The PDK used here is ASAP7 with modified .lib files: the timing, capacitance and power values were changed, while the .lef, .gds and wire RC files are unchanged. All results below are for the modified .lib, and differ from what the original PDK gives.

<file path="src/rtl/calc_entry_fsm.sv">
// rtl/calc_entry_fsm.sv - four-function calculator key-entry FSM with optional sequential divider
//
// Optional feature macro: CALC_DIV_EN
//   defined   : key 10 is the divide operator, served by a 27-step restoring divider
//   undefined : divider omitted, key 10 ignored everywhere, CALC always lasts one cycle
//
// Ports:
//   clk         in   1  key clock, all state changes on the rising edge
//   rst_n       in   1  asynchronous active-low reset
//   key_val     in   4  key code: 0-9 digit, 10 div, 11 clear, 12 add, 13 sub, 14 mul, 15 equals
//   key_pressed in   1  single-cycle strobe qualifying key_val
//   disp_mag    out 27  magnitude of the displayed value
//   disp_neg    out  1  displayed value is negative
//   err         out  1  in ERR state
//   busy        out  1  in CALC state
module calc_entry_fsm (
    input  logic        clk,
    input  logic        rst_n,
    input  logic [3:0]  key_val,
    input  logic        key_pressed,
    output logic [26:0] disp_mag,
    output logic        disp_neg,
    output logic        err,
    output logic        busy
);

    typedef enum logic [2:0] {ENTER_A, ENTER_B, CALC, SHOW, ERR} state_t;
    typedef enum logic [1:0] {OP_ADD, OP_SUB, OP_MUL, OP_DIV} op_t;

    localparam logic signed [41:0] MAX_MAG = 42'sd99_999_999;

    state_t             state, state_nx;
    logic signed [27:0] a_reg, a_nx;
    logic [13:0]        b_reg, b_nx;
    logic [2:0]         cnt_a, cnt_a_nx;
    logic [2:0]         cnt_b, cnt_b_nx;
    // A zero typed into B does not advance cnt_b, yet it still counts as an
    // entered operand (so "7 / 0 =" reaches the divide-by-zero error).
    logic               b_seen, b_seen_nx;
    op_t                op_reg, op_nx;
    op_t                chain_op, chain_op_nx;
    logic               chain, chain_nx;
    logic signed [27:0] res_reg, res_nx;

    // key decode
    logic is_digit, is_op, is_eq, is_clr;
    op_t  key_op;

    always_comb begin
        is_digit = key_pressed && (key_val <= 4'd9);
        is_clr   = key_pressed && (key_val == 4'd11);
        is_eq    = key_pressed && (key_val == 4'd15);
        is_op    = 1'b0;
        key_op   = OP_ADD;
        if (key_pressed) begin
            case (key_val)
                4'd12: begin is_op = 1'b1; key_op = OP_ADD; end
                4'd13: begin is_op = 1'b1; key_op = OP_SUB; end
                4'd14: begin is_op = 1'b1; key_op = OP_MUL; end
`ifdef CALC_DIV_EN
                4'd10: begin is_op = 1'b1; key_op = OP_DIV; end
`endif
                default: ;
            endcase
        end
    end

    // digit accumulation: 4 digits max, leading zeros do not use up a slot
    logic [27:0]        a_u;
    logic signed [27:0] a_dig;
    logic [2:0]         cnt_a_dig;
    logic [13:0]        b_dig;
    logic [2:0]         cnt_b_dig;

    always_comb begin
        a_u       = a_reg;
        a_dig     = a_reg;
        cnt_a_dig = cnt_a;
        if (cnt_a != 3'd4 && !(a_reg == 28'sd0 && key_val == 4'd0)) begin
            a_dig     = a_u * 28'd10 + {24'd0, key_val};
            cnt_a_dig = cnt_a + 3'd1;
        end
        b_dig     = b_reg;
        cnt_b_dig = cnt_b;
        if (cnt_b != 3'd4 && !(b_reg == 14'd0 && key_val == 4'd0)) begin
            b_dig     = b_reg * 14'd10 + {10'd0, key_val};
            cnt_b_dig = cnt_b + 3'd1;
        end
    end

    // single-cycle arithmetic, wide enough that the overflow test is exact
    logic signed [41:0] a_w, b_w, ar_w;

    always_comb begin
        a_w = 42'(a_reg);
        b_w = $signed({28'd0, b_reg});
        case (op_reg)
            OP_ADD:  ar_w = a_w + b_w;
            OP_SUB:  ar_w = a_w - b_w;
            OP_MUL:  ar_w = a_w * b_w;
            default: ar_w = 42'sd0;
        endcase
    end

`ifdef CALC_DIV_EN
    // restoring divider on |A| / B, one quotient bit per cycle, MSB first
    logic [26:0]        dq_reg, dq_nx;
    logic [13:0]        dr_reg, dr_nx;
    logic [4:0]         dcnt_reg, dcnt_nx;
    logic               dneg_reg, dneg_nx;
    logic [26:0]        a_mag;
    logic [14:0]        d_sh;
    logic [13:0]        d_rstep;
    logic [26:0]        d_qstep;
    logic signed [41:0] div_w;

    always_comb begin
        a_mag = a_reg[27] ? 27'(-a_reg) : a_reg[26:0];
        d_sh  = {dr_reg, dq_reg[26]};
        if (d_sh >= {1'b0, b_reg}) begin
            d_rstep = 14'(d_sh - {1'b0, b_reg});
            d_qstep = {dq_reg[25:0], 1'b1};
        end else begin
            d_rstep = d_sh[13:0];
            d_qstep = {dq_reg[25:0], 1'b0};
        end
        // negating a zero quotient stays zero, so no negative zero appears
        div_w = dneg_reg ? -$signed({15'd0, d_qstep}) : $signed({15'd0, d_qstep});
    end
`endif

    logic               fin;
    logic signed [41:0] fin_val;

    always_comb begin
        state_nx    = state;
        a_nx        = a_reg;
        b_nx        = b_reg;
        cnt_a_nx    = cnt_a;
        cnt_b_nx    = cnt_b;
        b_seen_nx   = b_seen;
        op_nx       = op_reg;
        chain_op_nx = chain_op;
        chain_nx    = chain;
        res_nx      = res_reg;
        fin         = 1'b0;
        fin_val     = 42'sd0;
`ifdef CALC_DIV_EN
        dq_nx       = dq_reg;
        dr_nx       = dr_reg;
        dcnt_nx     = dcnt_reg;
        dneg_nx     = dneg_reg;
`endif
        if (is_clr) begin
            state_nx  = ENTER_A;
            a_nx      = '0;
            b_nx      = '0;
            cnt_a_nx  = '0;
            cnt_b_nx  = '0;
            b_seen_nx = 1'b0;
            op_nx     = OP_ADD;
            chain_nx  = 1'b0;
            res_nx    = '0;
`ifdef CALC_DIV_EN
            dq_nx     = '0;
            dr_nx     = '0;
            dcnt_nx   = '0;
            dneg_nx   = 1'b0;
`endif
        end else begin
            case (state)
                ENTER_A: begin
                    if (is_digit) begin
                        a_nx     = a_dig;
                        cnt_a_nx = cnt_a_dig;
                    end else if (is_op) begin
                        op_nx     = key_op;
                        b_nx      = '0;
                        cnt_b_nx  = '0;
                        b_seen_nx = 1'b0;
                        state_nx  = ENTER_B;
                    end
                end
                ENTER_B: begin
                    if (is_digit) begin
                        b_nx      = b_dig;
                        cnt_b_nx  = cnt_b_dig;
                        b_seen_nx = 1'b1;
                    end else if ((is_op || is_eq) && (cnt_b != 3'd0 || b_seen)) begin
                        state_nx    = CALC;
                        chain_nx    = is_op;
                        chain_op_nx = key_op;
`ifdef CALC_DIV_EN
                        dq_nx       = a_mag;
                        dr_nx       = '0;
                        dcnt_nx     = '0;
                        dneg_nx     = a_reg[27];
`endif
                    end else if (is_op) begin
                        op_nx = key_op;
                    end
                end
                CALC: begin
                    fin     = 1'b1;
                    fin_val = ar_w;
`ifdef CALC_DIV_EN
                    if (op_reg == OP_DIV) begin
                        fin = 1'b0;
                        if (b_reg == 14'd0) begin
                            state_nx = ERR;
                        end else begin
                            dq_nx   = d_qstep;
                            dr_nx   = d_rstep;
                            dcnt_nx = dcnt_reg + 5'd1;
                            if (dcnt_reg == 5'd26) begin
                                fin     = 1'b1;
                                fin_val = div_w;
                            end
                        end
                    end
`endif
                    if (fin) begin
                        if (fin_val > MAX_MAG || fin_val < -MAX_MAG) begin
                            state_nx = ERR;
                        end else if (chain) begin
                            res_nx    = 28'(fin_val);
                            a_nx      = 28'(fin_val);
                            b_nx      = '0;
                            cnt_b_nx  = '0;
                            b_seen_nx = 1'b0;
                            op_nx     = chain_op;
                            chain_nx  = 1'b0;
                            state_nx  = ENTER_B;
                        end else begin
                            res_nx   = 28'(fin_val);
                            state_nx = SHOW;
                        end
                    end
                end
                SHOW: begin
                    if (is_digit) begin
                        a_nx      = {24'd0, key_val};
                        cnt_a_nx  = (key_val != 4'd0) ? 3'd1 : 3'd0;
                        b_nx      = '0;
                        cnt_b_nx  = '0;
                        b_seen_nx = 1'b0;
                        state_nx  = ENTER_A;
                    end else if (is_op) begin
                        a_nx      = res_reg;
                        b_nx      = '0;
                        cnt_b_nx  = '0;
                        b_seen_nx = 1'b0;
                        op_nx     = key_op;
                        state_nx  = ENTER_B;
                    end
                end
                default: ;
            endcase
        end
    end

    always_ff @(posedge clk or negedge rst_n) begin
        if (!rst_n) begin
            state    <= ENTER_A;
            a_reg    <= '0;
            b_reg    <= '0;
            cnt_a    <= '0;
            cnt_b    <= '0;
            b_seen   <= 1'b0;
            op_reg   <= OP_ADD;
            chain_op <= OP_ADD;
            chain    <= 1'b0;
            res_reg  <= '0;
        end else begin
            state    <= state_nx;
            a_reg    <= a_nx;
            b_reg    <= b_nx;
            cnt_a    <= cnt_a_nx;
            cnt_b    <= cnt_b_nx;
            b_seen   <= b_seen_nx;
            op_reg   <= op_nx;
            chain_op <= chain_op_nx;
            chain    <= chain_nx;
            res_reg  <= res_nx;
        end
    end

`ifdef CALC_DIV_EN
    always_ff @(posedge clk or negedge rst_n) begin
        if (!rst_n) begin
            dq_reg   <= '0;
            dr_reg   <= '0;
            dcnt_reg <= '0;
            dneg_reg <= 1'b0;
        end else begin
            dq_reg   <= dq_nx;
            dr_reg   <= dr_nx;
            dcnt_reg <= dcnt_nx;
            dneg_reg <= dneg_nx;
        end
    end
`endif

    // display selection
    logic signed [27:0] disp_val;

    always_comb begin
        case (state)
            ENTER_A:    disp_val = a_reg;
            ENTER_B:    disp_val = (cnt_b != 3'd0) ? $signed({14'd0, b_reg}) : a_reg;
            CALC, SHOW: disp_val = res_reg;
            default:    disp_val = '0;
        endcase
        disp_neg = disp_val[27];
        disp_mag = disp_val[27] ? 27'(-disp_val) : disp_val[26:0];
        err      = (state == ERR);
        busy     = (state == CALC);
    end

endmodule

</file>
<file path="config.mk">
export PLATFORM = asap7
export DESIGN_NAME = calc_entry_fsm
export DESIGN_NICKNAME = d
export VERILOG_FILES = /design/src/rtl/calc_entry_fsm.sv
export SDC_FILE = /design/constraint.sdc
export NUM_CORES = 2
export LEC_CHECK = 0
export BUFFER_PORTS_ARGS = -buffer_cell BUFx2_ASAP7_75t_R
export CORE_MARGIN = 0.5
export CORE_UTILIZATION = 35
export CORNER = TC
export CTS_BUF_LIST = BUFx16f_ASAP7_75t_R
export CTS_CLUSTER_SIZE = 24
export DETAILED_ROUTE_END_ITERATION = 10
export GPL_TIMING_DRIVEN = 0
export SYNTH_ARGS = -nofsm -noshare
export SYNTH_HDL_FRONTEND = slang
export SYNTH_SLANG_ARGS = --single-unit
export TC_NLDM_LIB_FILES = /design/modified/asap7sc7p5t_AO_RVT_TT_nldm_211120.lib /design/modified/asap7sc7p5t_INVBUF_RVT_TT_nldm_220122.lib /design/modified/asap7sc7p5t_OA_RVT_TT_nldm_211120.lib /design/modified/asap7sc7p5t_SIMPLE_RVT_TT_nldm_211120.lib /design/modified/asap7sc7p5t_SEQ_RVT_TT_nldm_220123.lib
</file>
<file path="constraint.sdc">
# times in ps, capacitances in fF
create_clock -name clk -period 1265 [get_ports clk]
set_input_delay 126.5 -clock clk [delete_from_list [all_inputs] [get_ports clk]]
set_output_delay 126.5 -clock clk [all_outputs]
set_load 2 [all_outputs]
</file>
<file path="asap7_excerpts/config.mk">
# Excerpt of asap7/config.mk
# The design's config.mk overrides what is set with ?=.
export DONT_USE_CELLS          = *x1p*_ASAP7* *xp*_ASAP7*
export DONT_USE_CELLS          += SDF* ICG*
export PLACE_DENSITY ?= 0.60
export MIN_ROUTING_LAYER       ?= M2
export MIN_CLK_ROUTING_LAYER   ?= M4
export MAX_ROUTING_LAYER       ?= M7
</file>
<file path="asap7_excerpts/tech.lef">
# Excerpt of asap7/lef/asap7_tech_1x_201209.lef
LAYER M1
  TYPE ROUTING ;
  DIRECTION VERTICAL ;
  PITCH 0.036 ;
  WIDTH 0.018 ;
END M1
LAYER M2
  TYPE ROUTING ;
  DIRECTION HORIZONTAL ;
  WIDTH 0.018 ;
  PITCH 0.045 0.036 ;
END M2
LAYER M3
  TYPE ROUTING ;
  DIRECTION VERTICAL ;
  PITCH 0.036 ;
  WIDTH 0.018 ;
END M3
LAYER M4
  TYPE ROUTING ;
  DIRECTION HORIZONTAL ;
  PITCH 0.048 ;
  WIDTH 0.024 ;
END M4
LAYER M5
  TYPE ROUTING ;
  DIRECTION VERTICAL ;
  PITCH 0.048 ;
  WIDTH 0.024 ;
END M5
LAYER M6
  TYPE ROUTING ;
  DIRECTION HORIZONTAL ;
  PITCH 0.064 ;
  WIDTH 0.032 ;
END M6
LAYER M7
  TYPE ROUTING ;
  DIRECTION VERTICAL ;
  PITCH 0.064 ;
  WIDTH 0.032 ;
  TYPE ROUTING ;
  DIRECTION VERTICAL ;
END M7
# Excerpt of asap7/lef/asap7sc7p5t_28_R_1x_220121a.lef
SITE asap7sc7p5t
  CLASS CORE ;
  SIZE 0.054 BY 0.270 ;
END asap7sc7p5t
</file>
<file path="asap7_excerpts/setRC.tcl">
# Excerpt of asap7/setRC.tcl
# kohm/um and fF/um, for estimates until the routed wires are extracted.
set_layer_rc -layer M2 -resistance 4.62311E-02 -capacitance 1.84542E-01
set_layer_rc -layer M3 -resistance 3.63251E-02 -capacitance 1.53955E-01
set_layer_rc -layer M4 -resistance 2.03083E-02 -capacitance 1.89434E-01
set_layer_rc -layer M5 -resistance 1.93005E-02 -capacitance 1.71593E-01
set_layer_rc -layer M6 -resistance 1.18619E-02 -capacitance 1.76146E-01
set_layer_rc -layer M7 -resistance 1.25311E-02 -capacitance 1.47030E-01
set_wire_rc -signal -resistance 3.23151E-02 -capacitance 1.73323E-01
set_wire_rc -clock -resistance 5.13971E-02 -capacitance 1.44549E-01
</file>
<file path="asap7_excerpts/modified/cells.lib">
/* Modified .lib (not the original ASAP7 values) */
/* An excerpt, not the whole library; the values are the modified ones that the flow read. It holds,
   for a selection of cell families, the type with the most total area after synthesis. Some cells
   of the worst setup path after layout are included. Delay tables are given for some arcs of that
   path, cut to the rows and columns near its slews and loads. Of an arc's conditions, only those
   that set its delay on the path are kept. Further tables are examples, with their first few index
   points only. All files have the units and conditions of the first. Everything else is left out.
   */
/* /design/modified/asap7sc7p5t_AO_RVT_TT_nldm_211120.lib (modified) */
library (asap7sc7p5t_AO_RVT_TT_nldm_211120) {
  delay_model : table_lookup;
  capacitive_load_unit (1,ff);
  leakage_power_unit : "1pW";
  time_unit : "1ps";
  voltage_unit : "1V";
  nom_voltage : 0.7;
  lu_table_template (delay_template_7x7_x1) {
    variable_1 : input_net_transition;
    variable_2 : total_output_net_capacitance;
  }
  cell (AO21x1_ASAP7_75t_R) {
    area : 0.08748;
    leakage_power () {
      value : 152.88;
    }
    pin (Y) {
      direction : output;
      function : "(A1 * A2) + (B)";
    }
    pin (A1) {
      direction : input;
      capacitance : 0.583826;
    }
    pin (A2) {
      direction : input;
      capacitance : 0.598521;
    }
    pin (B) {
      direction : input;
      capacitance : 0.599274;
    }
  }
  cell (AO221x1_ASAP7_75t_R) {
    area : 0.1458;
    pin (Y) {
      direction : output;
      function : "(A1 * A2) + (B1 * B2) + (C)";
      timing () {
        related_pin : "B1";
        timing_sense : positive_unate;
        timing_type : combinational;
        when : "(A1 * !A2 * B2 * !C)";
        cell_fall (delay_template_7x7_x1) {
          index_1 ("5, 10");
          index_2 ("0.72, 1.44");
          values ( \
            "19.8953, 22.5541", \
            "20.8228, 23.4731" \
          );
        }
      }
    }
    pin (A1) {
      direction : input;
      capacitance : 0.495506;
    }
    pin (A2) {
      direction : input;
      capacitance : 0.459486;
    }
    pin (B1) {
      direction : input;
      capacitance : 0.543728;
    }
    pin (B2) {
      direction : input;
      capacitance : 0.509202;
    }
    pin (C) {
      direction : input;
      capacitance : 0.505741;
    }
  }
}
/* /design/modified/asap7sc7p5t_INVBUF_RVT_TT_nldm_220122.lib (modified) */
library (asap7sc7p5t_INVBUF_RVT_TT_nldm_211120) {
  lu_table_template (delay_template_7x7_x1) {
    variable_1 : input_net_transition;
    variable_2 : total_output_net_capacitance;
  }
  cell (BUFx2_ASAP7_75t_R) {
    area : 0.0729;
    leakage_power () {
      value : 137.79;
    }
    pin (Y) {
      direction : output;
      function : "A";
    }
    pin (A) {
      direction : input;
      capacitance : 0.678534;
    }
  }
  cell (BUFx3_ASAP7_75t_R) {
    area : 0.08748;
    pin (Y) {
      direction : output;
      function : "A";
      timing () {
        related_pin : "A";
        timing_sense : positive_unate;
        timing_type : combinational;
        cell_fall (delay_template_7x7_x1) {
          index_1 ("20, 40, 80, 160");
          index_2 ("11.52, 23.04, 46.08");
          values ( \
            "21.0304, 28.7687, 44.0465", \
            "25.0803, 32.7457, 47.9974", \
            "30.695, 38.4355, 53.6935", \
            "38.4253, 46.2875, 61.5667" \
          );
        }
      }
    }
    pin (A) {
      direction : input;
      capacitance : 0.799579;
    }
  }
  cell (INVx1_ASAP7_75t_R) {
    area : 0.04374;
    leakage_power () {
      value : 39.9039;
    }
    pin (Y) {
      direction : output;
      function : "!A";
      timing () {
        related_pin : "A";
        timing_sense : negative_unate;
        timing_type : combinational;
        cell_rise (delay_template_7x7_x1) {
          index_1 ("5, 10");
          index_2 ("0.72, 1.44");
          values ( \
            "4.90408, 6.98729", \
            "6.17655, 8.24729" \
          );
        }
      }
    }
    pin (A) {
      direction : input;
      capacitance : 0.712917;
    }
  }
}
/* /design/modified/asap7sc7p5t_OA_RVT_TT_nldm_211120.lib (modified) */
library (asap7sc7p5t_OA_RVT_TT_nldm_211120) {
  lu_table_template (delay_template_7x7_x1) {
    variable_1 : input_net_transition;
    variable_2 : total_output_net_capacitance;
  }
  cell (OA21x2_ASAP7_75t_R) {
    area : 0.10206;
    leakage_power () {
      value : 252.507;
    }
    pin (Y) {
      direction : output;
      function : "(A1 * B) + (A2 * B)";
    }
    pin (A1) {
      direction : input;
      capacitance : 0.73773;
    }
    pin (A2) {
      direction : input;
      capacitance : 0.777905;
    }
    pin (B) {
      direction : input;
      capacitance : 0.76163;
    }
  }
  cell (OAI22x1_ASAP7_75t_R) {
    area : 0.1458;
    pin (Y) {
      direction : output;
      function : "(!A1 * !A2) + (!B1 * !B2)";
      timing () {
        related_pin : "B1";
        timing_sense : negative_unate;
        timing_type : combinational;
        when : "(A1 * A2 * !B2)";
        cell_rise (delay_template_7x7_x1) {
          index_1 ("20, 40");
          index_2 ("0.72, 1.44");
          values ( \
            "9.32153, 11.0101", \
            "11.642, 13.6392" \
          );
        }
      }
    }
    pin (A1) {
      direction : input;
      capacitance : 1.42346;
    }
    pin (A2) {
      direction : input;
      capacitance : 1.60691;
    }
    pin (B1) {
      direction : input;
      capacitance : 1.30173;
    }
    pin (B2) {
      direction : input;
      capacitance : 1.49198;
    }
  }
}
/* /design/modified/asap7sc7p5t_SIMPLE_RVT_TT_nldm_211120.lib (modified) */
library (asap7sc7p5t_SIMPLE_RVT_TT_nldm_211120) {
  lu_table_template (delay_template_7x7_x1) {
    variable_1 : input_net_transition;
    variable_2 : total_output_net_capacitance;
  }
  power_lut_template (power_template_7x7_x1) {
    variable_1 : input_transition_time;
    variable_2 : total_output_net_capacitance;
  }
  cell (AND2x2_ASAP7_75t_R) {
    area : 0.08748;
    leakage_power () {
      value : 104.85;
    }
    pin (Y) {
      direction : output;
      function : "(A * B)";
      timing () {
        related_pin : "A";
        timing_sense : positive_unate;
        timing_type : combinational;
        cell_rise (delay_template_7x7_x1) {
          index_1 ("5, 10");
          index_2 ("1.44, 2.88, 5.76");
          values ( \
            "12.754, 15.1059, 19.192", \
            "13.5491, 15.8938, 19.9956" \
          );
        }
      }
    }
    pin (A) {
      direction : input;
      capacitance : 0.705656;
    }
    pin (B) {
      direction : input;
      capacitance : 0.76843;
    }
  }
  cell (FAx1_ASAP7_75t_R) {
    area : 0.20412;
    leakage_power () {
      value : 182.483;
    }
    pin (CON) {
      direction : output;
      function : "(!A * !B) + (!A * !CI) + (!B * !CI)";
      timing () {
        related_pin : "CI";
        timing_sense : negative_unate;
        timing_type : combinational;
        when : "(!A * B)";
        cell_rise (delay_template_7x7_x1) {
          index_1 ("5, 10, 20");
          index_2 ("5.76, 11.52");
          values ( \
            "42.6343, 75.5499", \
            "43.9049, 76.8361", \
            "46.1309, 79.0495" \
          );
        }
      }
      internal_power () {
        related_pin : "CI";
        when : "(!A * B)";
        rise_power (power_template_7x7_x1) {
          index_1 ("5, 10");
          index_2 ("0.72, 1.44");
          values ( \
            "0.227512, 0.228395", \
            "0.225903, 0.22668" \
          );
        }
      }
    }
    pin (SN) {
      direction : output;
      function : "(A * B * !CI) + (A * !B * CI) + (!A * B * CI) + (!A * !B * !CI)";
    }
    pin (A) {
      direction : input;
      capacitance : 2.15581;
    }
    pin (B) {
      direction : input;
      capacitance : 2.35612;
    }
    pin (CI) {
      direction : input;
      capacitance : 1.76346;
    }
  }
  cell (NAND2x1_ASAP7_75t_R) {
    area : 0.08748;
    leakage_power () {
      value : 126.817;
    }
    pin (Y) {
      direction : output;
      function : "(!A) + (!B)";
    }
    pin (A) {
      direction : input;
      capacitance : 1.34665;
    }
    pin (B) {
      direction : input;
      capacitance : 1.34685;
    }
  }
  cell (NAND3x1_ASAP7_75t_R) {
    area : 0.16038;
    pin (Y) {
      direction : output;
      function : "(!A) + (!B) + (!C)";
      timing () {
        related_pin : "A";
        timing_sense : negative_unate;
        timing_type : combinational;
        cell_fall (delay_template_7x7_x1) {
          index_1 ("10, 20");
          index_2 ("5.76, 11.52, 23.04");
          values ( \
            "16.3695, 27.975, 51.1013", \
            "18.5997, 30.1771, 53.2127" \
          );
        }
      }
    }
    pin (A) {
      direction : input;
      capacitance : 1.75927;
    }
    pin (B) {
      direction : input;
      capacitance : 1.71405;
    }
    pin (C) {
      direction : input;
      capacitance : 1.64288;
    }
  }
  cell (NOR2x1_ASAP7_75t_R) {
    area : 0.08748;
    leakage_power () {
      value : 113.247;
    }
    pin (Y) {
      direction : output;
      function : "(!A * !B)";
      timing () {
        related_pin : "A";
        timing_sense : negative_unate;
        timing_type : combinational;
        cell_fall (delay_template_7x7_x1) {
          index_1 ("40, 80");
          index_2 ("0.72, 1.44, 2.88, 5.76");
          values ( \
            "12.6764, 15.3929, 19.6455, 26.4492", \
            "17.1405, 20.586, 26.4589, 35.5831" \
          );
        }
      }
      internal_power () {
        related_pin : "B";
        rise_power (power_template_7x7_x1) {
          index_1 ("5, 10");
          index_2 ("0.72, 1.44, 2.88");
          values ( \
            "0.344402, 0.351152, 0.356002", \
            "0.333483, 0.343869, 0.34675" \
          );
        }
      }
    }
    pin (A) {
      direction : input;
      capacitance : 1.01137;
    }
    pin (B) {
      direction : input;
      capacitance : 1.02735;
    }
  }
  cell (OR2x2_ASAP7_75t_R) {
    area : 0.08748;
    leakage_power () {
      value : 100.625;
    }
    pin (Y) {
      direction : output;
      function : "(A) + (B)";
    }
    pin (A) {
      direction : input;
      capacitance : 0.521919;
    }
    pin (B) {
      direction : input;
      capacitance : 0.536387;
    }
  }
  cell (OR4x1_ASAP7_75t_R) {
    area : 0.10206;
    pin (Y) {
      direction : output;
      function : "(A) + (B) + (C) + (D)";
      timing () {
        related_pin : "D";
        timing_sense : positive_unate;
        timing_type : combinational;
        cell_fall (delay_template_7x7_x1) {
          index_1 ("5, 10");
          index_2 ("0.72, 1.44, 2.88");
          values ( \
            "22.3711, 24.8543, 28.8797", \
            "22.9876, 25.4631, 29.4878" \
          );
        }
      }
    }
    pin (A) {
      direction : input;
      capacitance : 0.61406;
    }
    pin (B) {
      direction : input;
      capacitance : 0.568411;
    }
    pin (C) {
      direction : input;
      capacitance : 0.56421;
    }
    pin (D) {
      direction : input;
      capacitance : 0.584249;
    }
  }
  cell (TIEHIx1_ASAP7_75t_R) {
    area : 0.04374;
    leakage_power () {
      value : 0.596246;
    }
    pin (H) {
      direction : output;
      function : "1";
    }
  }
  cell (XNOR2x2_ASAP7_75t_R) {
    area : 0.16038;
    leakage_power () {
      value : 324.056;
    }
    pin (Y) {
      direction : output;
      function : "(A * B) + (!A * !B)";
      internal_power () {
        related_pin : "B";
        when : "!A";
        rise_power (power_template_7x7_x1) {
          index_1 ("5, 10, 20");
          index_2 ("1.44, 2.88, 5.76");
          values ( \
            "0.621908, 0.631862, 0.641643", \
            "0.61688, 0.626421, 0.635845", \
            "0.609476, 0.619017, 0.628976" \
          );
        }
      }
    }
    pin (A) {
      direction : input;
      capacitance : 1.11855;
    }
    pin (B) {
      direction : input;
      capacitance : 1.0814;
    }
  }
  cell (XOR2x2_ASAP7_75t_R) {
    area : 0.16038;
    pin (Y) {
      direction : output;
      function : "(A * !B) + (!A * B)";
      timing () {
        related_pin : "B";
        timing_sense : negative_unate;
        timing_type : combinational;
        when : "A";
        cell_fall (delay_template_7x7_x1) {
          index_1 ("5, 10, 20");
          index_2 ("1.44, 2.88");
          values ( \
            "18.0822, 20.1229", \
            "18.8693, 20.9053", \
            "20.335, 22.3687" \
          );
        }
      }
    }
    pin (A) {
      direction : input;
      capacitance : 1.05896;
    }
    pin (B) {
      direction : input;
      capacitance : 1.11784;
    }
  }
}
/* /design/modified/asap7sc7p5t_SEQ_RVT_TT_nldm_220123.lib (modified) */
library (asap7sc7p5t_SEQ_RVT_TT_nldm_220123) {
  lu_table_template (delay_template_7x7) {
    variable_1 : input_net_transition;
    variable_2 : total_output_net_capacitance;
  }
  cell (DFFASRHQNx1_ASAP7_75t_R) {
    area : 0.37908;
    leakage_power () {
      value : 383.778;
    }
    pin (QN) {
      direction : output;
      function : "IQN";
      timing () {
        related_pin : "CLK";
        timing_sense : non_unate;
        timing_type : rising_edge;
        cell_rise (delay_template_7x7) {
          index_1 ("10, 20");
          index_2 ("5.76, 11.52, 23.04");
          values ( \
            "73.5629, 95.6565, 137.519", \
            "76.6193, 98.7314, 140.452" \
          );
        }
      }
    }
    pin (CLK) {
      direction : input;
      capacitance : 0.698977;
    }
    pin (D) {
      direction : input;
      capacitance : 0.848135;
    }
    pin (RESETN) {
      direction : input;
      capacitance : 1.11708;
    }
    pin (SETN) {
      direction : input;
      capacitance : 1.62997;
    }
    ff (IQN,IQNN) {
      clear : "!SETN";
      clocked_on : "CLK";
      next_state : "!D";
      preset : "!RESETN";
    }
  }
}
</file>
Results with the modified .lib:
# == Word level (Yosys, flattened, before mapping) ==
# Index checks and enable logic that the tools add are counted.
# word_totals
in_bits,7
register_bits,85
elab_cells,163
out_inout_bits,30
# op_classes
eq_ne,27
n_bitwise,2
muxes,73
reduce_logical,38
mul,3
n_lt_le_gt_ge,3
n_addsub,7
# op_table
cell,n
two-way mux 28 bit,11
case mux 28 bit (3 select lines),2
case mux 42 bit (3 select lines),1
two-way mux 14 bit,8
two-way mux 3 bit,19
case mux 14 bit (4 select lines),1
"greater-than comparator 42 x 28 -> 1 bit, second input constant",1
"< comparator 42 x 28 -> 1 bit, second input constant",1
multiplier 28 x 15 -> 42 bit,1
"!= test 3 bit, second input constant",12
adder 28 x 15 -> 29 bit,1
subtractor 28 x 15 -> 29 bit,1
adder 28 x 4 -> 28 bit,1
logical NOT 28 bit,1
"multiplier 28 x 3 -> 27 bit, second input constant",1
two-way mux 27 bit,1
negator 27 bit,1
case mux 3 bit (4 select lines),2
"equality test 4 bit, second input constant",5
two-way mux 2 bit,9
AND reduction 6 bit,3
AND reduction 4 bit,4
adder 14 x 4 -> 14 bit,1
logical NOT 14 bit,1
32 further kinds,64

# == Depth between registers and ports, before layout ==
# depth
depth_word,10
depth_mapped,39
ltp_nobuf,31

# == Worst setup path after synthesis ==
# Ideal clock, no wire load.
# synth_timing
path_kind,register -> register
from,register b_reg[5]
to,register b_reg[10]
required_ps,1245.6
t_arrival_ps,800.5
stages_incl_launch_ff,35
synth_period_minus_slack_ps,819.8
setup_ps,19.4
path_buffers,6
path_slack_ps,445.2
cell_sequence,DFFASRHQNx1 BUFx2 BUFx2 BUFx2 BUFx2 NOR2x1 FAx1 INVx1 FAx1 INVx1 FAx1 INVx1 FAx1 INVx1 FAx1 INVx1 FAx1 INVx1 MAJx2 MAJx2 AND2x2 AO21x1 AO221x1 AO21x1 XOR2x2 AND5x1 AND4x1 AND5x1 AOI21x1 OAI22x1 AO21x1 BUFx6f NAND3x1 BUFx3 OAI22x1
# synth_between
elab_chain_cells,6
word_cells_on_any_way,20
cone_classes,add/sub: 3; mul: 2; order compare: 2; eq/ne: 2; mux: 5; reduce/logical: 6
# synth_rtl
element,line_no,text
start: declaration,34,"logic [13:0] b_reg, b_nx;"
start signal: assignment,277,b_reg <= b_nx;
"multiplier 28 x 15 -> 42 bit, or another cell as far along",100,OP_MUL: ar_w = a_w * b_w;
"case mux 42 bit (3 select lines), or another cell as far along",97,case (op_reg)
"greater-than comparator 42 x 28 -> 1 bit, or another cell as far along",223,if (fin_val > MAX_MAG || fin_val < -MAX_MAG) begin
"logical OR 1 bit, or another cell as far along",223,
!= test 3 bit (no source line) or case mux 14 bit (4 select lines) (tied branches),--,
AND reduction 6 bit (no source line) or two-way mux 14 bit (tied branches),--,
# Parallel ways exist; a longest one is shown, timed or not. The select of a mux whose other input is x is not followed.
# A chain may end at the register's enable or synchronous reset.

# == Worst setup path after layout ==
# layout_timing
from,register b_reg[5]
to,register b_reg[11]
# The elaborated chain is that of the path after synthesis.

# == The excerpt's cells in the synthesized netlist ==
# synth_cell_usage
cell_type,n,area_um2
FAx1,342,69.809
XNOR2x2,237,38.010
NOR2x1,403,35.254
DFFASRHQNx1,85,32.222
INVx1,711,31.099
XOR2x2,102,16.359
BUFx2,211,15.382
OR2x2,145,12.685
AO21x1,128,11.197
NAND2x1,116,10.148
AND2x2,108,9.448
OA21x2,91,9.287
OAI22x1,57,8.311
OR4x1,39,3.980
AO221x1,27,3.937
NAND3x1,9,1.443
BUFx3,4,0.350
TIEHIx1,1,0.044
types not in the excerpt (33),628,75.000
all cells,3444,383.964

# == Slew, load and delay along the final worst setup path ==
# With extracted wires. A load is pins plus wire; the timer also models wire resistance, so a delay can differ from the table's value at that load.
# layout_launch
path_kind,register -> register
launch_clk_at_ps,37.8
# layout_path_arcs
cell_type,arc,edge_in_out,input_wire_delay_ps,in_slew_ps,load_cap_fF,arc_delay_ps,t_out_ps
DFFASRHQNx1,CLK->QN,rise->rise,0.0,12.6,6.16,75.5,113.3
BUFx2,A->Y,rise->rise,0.9,62.4,10.68,30.5,144.7
BUFx2,A->Y,rise->rise,1.8,33.4,10.16,26.2,172.7
BUFx2,A->Y,rise->rise,1.6,31.6,12.25,27.4,201.7
BUFx2,A->Y,rise->rise,4.3,39.8,16.49,33.3,239.4
NOR2x1,A->Y,rise->fall,3.6,51.4,1.80,18.0,261.0
FAx1,CI->CON,fall->rise,0.1,18.6,6.24,47.6,308.7
INVx1,A->Y,rise->fall,2.4,94.1,2.66,23.8,334.8
AO21x1,A2->Y,fall->fall,0.1,27.8,0.66,18.5,353.5
AO21x1,A2->Y,fall->fall,0.0,7.1,0.61,14.1,367.6
AO221x1,B1->Y,fall->fall,0.0,7.0,0.53,19.6,387.2
AO32x1,B1->Y,fall->fall,0.0,8.1,4.81,32.4,419.7
(+15 left out),--,--,--,--,--,--,--
INVx1,A->Y,fall->rise,0.1,8.7,0.85,6.2,766.4
AO21x1,B->Y,rise->rise,0.1,7.5,1.35,12.8,779.2
XOR2x2,B->Y,rise->fall,0.2,12.2,2.23,20.1,799.5
OA21x2,A2->Y,fall->fall,0.4,10.4,0.73,13.6,813.6
OR4x1,D->Y,fall->fall,0.1,5.1,0.67,22.2,835.8
OR4x1,C->Y,fall->fall,0.1,8.2,6.50,35.5,871.4
OAI22x1,A2->Y,fall->rise,3.7,36.6,2.79,16.4,891.5
AO21x1,A2->Y,rise->rise,0.8,23.4,1.89,19.9,912.2
BUFx6f,A->Y,rise->rise,0.2,15.9,11.91,14.2,926.7
NAND3x1,A->Y,rise->fall,2.5,16.4,8.11,20.8,950.0
BUFx3,A->Y,fall->fall,3.8,43.9,16.03,26.1,979.9
OAI22x1,B1->Y,fall->rise,5.3,32.0,1.17,11.9,997.1
# layout_path_end
t_arrival_ps,997.2
required_ps,1279.7
path_slack_ps,282.5

Results with the modified .lib:
==> results.json <==
{
  "setup_violations": 0,
  "yosys_warnings": 1,
  "row_count": 122,
  "drc_errors": 0,
  "grt_max_degree": 34,
  "crit_buf_inv": 11,
  "seq_area_um2": 32.2,
  "rsz0062_at_grt": "no",
  "drt-total-wl_mm": 11.4,
  "worst_ep_arrival_time_ps": 997,
  "synthArstFlopShare": 1.00,
  "dp_hpwl_mm": 9.53,
  "cp_top_family": "adder cells",
  "ys_seq_area_frac": 0.0839,
  "cp.required_ps": 1280,
  "status": "complete, no violations",
  "synthCells": 3444,
  "clockBufferDepth": 2,
  "worstSetupStartpointType": "flip-flop",
  "start_util": 0.353,
  "post_drt_wl_per_cell_um": 2.92,
  "fillerInstances": 5592,
  "synth_top_cell_area_share": 0.182,
  "die_area_mm2": 0.00116,
  "synth.most_common_cell": "INVx1",
  "max_freq_mhz": 1020,
  "clockRootBuffer": "BUFx16f",
  "overflow": 0,
  "hold_path.class": "reg2reg",
  "synth_area_leaders": "FAx1 (18%), XNOR2x2 (9.9%), NOR2x1 (9.2%)",
  "syn_area_um2": 384,
  "tightest_slew_ps": 187,
  "ant_nets": 0,
  "multiInputGateArea_um2": 304,
  "placed_cells": 3871,
  "core_mm2": 0.00109,
  "numCtsBuffers": 9,
  "die_y_um": 34.1,
  "m2_length_mm": 3.97,
  "gp_congestion": 0.618,
  "synth_top_area_cell": "FAx1",
  "drt_first_iter_violations": 657,
  "synth-main-ff-cell": "DFFASRHQNx1",
  "max-slew-margin-rel": 0.415,
  "worstSetupPathType": "reg2reg",
  "synthTopCellsByCount": "INVx1 (711), NOR2x1 (403), FAx1 (342), XNOR2x2 (237), BUFx2 (211)",
  "max_stage_delay_ps": 76,
  "max_cap_viol_count": 0,
  "grt_pass1_wl_mm": 16.5,
  "crit_fanout": 10,
  "wl_m3_mm": 5.82,
  "slowest_stage": "DFFASRHQNx1",
  "yosysUniqueCellTypes": 51,
  "first_global_vias": 26800,
  "post_cts.repair.setup_buffers": 0,
  "critPathCaptureType": "flip-flop",
  "fin_tns_setup_ps": 0,
  "postCtsHoldBufs": 0,
  "wl_m4_mm": 1.39,
  "worstSkewPairLatency_ps": 39,
  "hold_viol_final": 0,
  "grtUsageTotal": 0.117,
  "ctsResizeCount": 0,
  "whs_ps": 54.3,
  "port_buffers": 35,
  "cts_tree": "built",
  "post-route-min-period_ps": 983,
  "drive_gt1_frac": 0.324,
  "htree_levels": 3,
  "skew_ps": 10.0,
  "firstDrtPassIters": 4,
  "via_per_inst": 7.81,
  "period_share": 0.777,
  "finalMaxSlewViolations": 0,
  "clk_pin_slew_ps": 13,
  "die_x_um": 34.1,
  "diodes": 0,
  "nets": 3925,
  "io_pins": 37,
  "stdcell_count": 3887,
  "num_vias": 30400,
  "synth-seq-cells": 85,
  "avgSynthCellArea_um2": 0.111,
  "area_growth_pct": 5.24,
  "cts.sinks": 85
}
-- stage by stage --
step,setup slack [ps],util,cell area [um^2]
2_1_floorplan,445,-,388
3_3_place_gp,294,0.367,399
3_5_place_dp,294,0.367,400
4_1_cts,285,0.371,404
5_1_grt,245,0.371,404
6_report,282,0.371,404
-- final timing paths --
path / startpoint / endpoint / slack, ps / cells after the start
max in group asynchronous: rst_n / a_reg[5]$_DFFE_PN0P_ / 1072 / 2
worst max-delay path: b_reg[5]$_DFFE_PN0P_ / b_reg[11]$_DFFE_PN0P_ / 282 / 37
worst min-delay path: res_reg[9]$_DFFE_PN0P_ / res_reg[9]$_DFFE_PN0P_ / 54 / 1
worst max register to register: b_reg[5]$_DFFE_PN0P_ / b_reg[11]$_DFFE_PN0P_ / 282 / 37
min in group asynchronous: rst_n / res_reg[24]$_DFFE_PN0P_ / 110 / 1
worst min register to register: res_reg[9]$_DFFE_PN0P_ / res_reg[9]$_DFFE_PN0P_ / 54 / 1
-- layout make-up --
type / count / area share
tie cells: 85 / 0.00920
well taps: 306 / 0.0221
flip-flops and latches: 85 / 0.0797
clock buffers: 9 / 0.00714
plain buffers: 223 / 0.0420
inverters: 712 / 0.0771
repair buffers: 37 / 0.00848
multi-input cells: 2423 / 0.751
clock inverters: 7 / 0.00303
-- metal layers --
metal / vias to the layer above / GRT usage / part of all wire
M6: 0 / 0 / 0.0012
M2: 17800 / 0.274 / 0.35
M1: 10400 / - / -
M3: 2063 / 0.249 / 0.51
M5: 8 / 0.0111 / 0.014
M7: - / 0 / 0
M4: 145 / 0.0314 / 0.12
-- worst reg2reg max path, delay by kind of cell, from the launching register on --
kind / cells / stage delay, ps
buf+inv: 11 / 243
compound gates: 10 / 182
flops: 1 / 76
simple gates: 7 / 139
xor+xnor: 2 / 66
fa+ha+maj: 7 / 253
-- placed cells by master, fill, tap and decap left out, types with 8 or more instances in the layout --
master	count
XNOR2x2	237
MAJx2	94
BUFx16f	9
NOR2x1	403
OR4x1	39
AND5x1	15
NAND3x1	9
AND2x2	108
OA211x2	38
AOI21x1	34
XOR2x2	102
OA222x2	29
AO32x1	22
FAx1	342
INVx1	713
OA31x2	8
AOI211x1	9
BUFx2	246
OA22x2	13
AOI22x1	9
AND3x1	100
AO21x1	128
NAND2x1	116
OR3x1	83
AO22x1	20
OAI22x1	57
TIEHIx1	85
DFFASRHQNx1	85
OA21x2	91
OR2x2	145
AND4x1	29
AO221x1	27
OAI21x1	79
-- cells by family (layout without fill, tap and decap cells) --
family / Yosys count / in the layout / synth area share
other: 1 / 85 / 0.000114
and+or+nand+nor: 1059 / 1059 / 0.248
AOI/OAI and AO/OA: 586 / 586 / 0.185
buffers and inverters: 935 / 988 / 0.125
DFF: 85 / 85 / 0.0839
xor gates and xnor gates: 342 / 342 / 0.143
adders and majority gates: 436 / 436 / 0.214
Power is not shown: default switching activity piles up to over one toggle a cycle in this logic, so the estimate is an artifact.
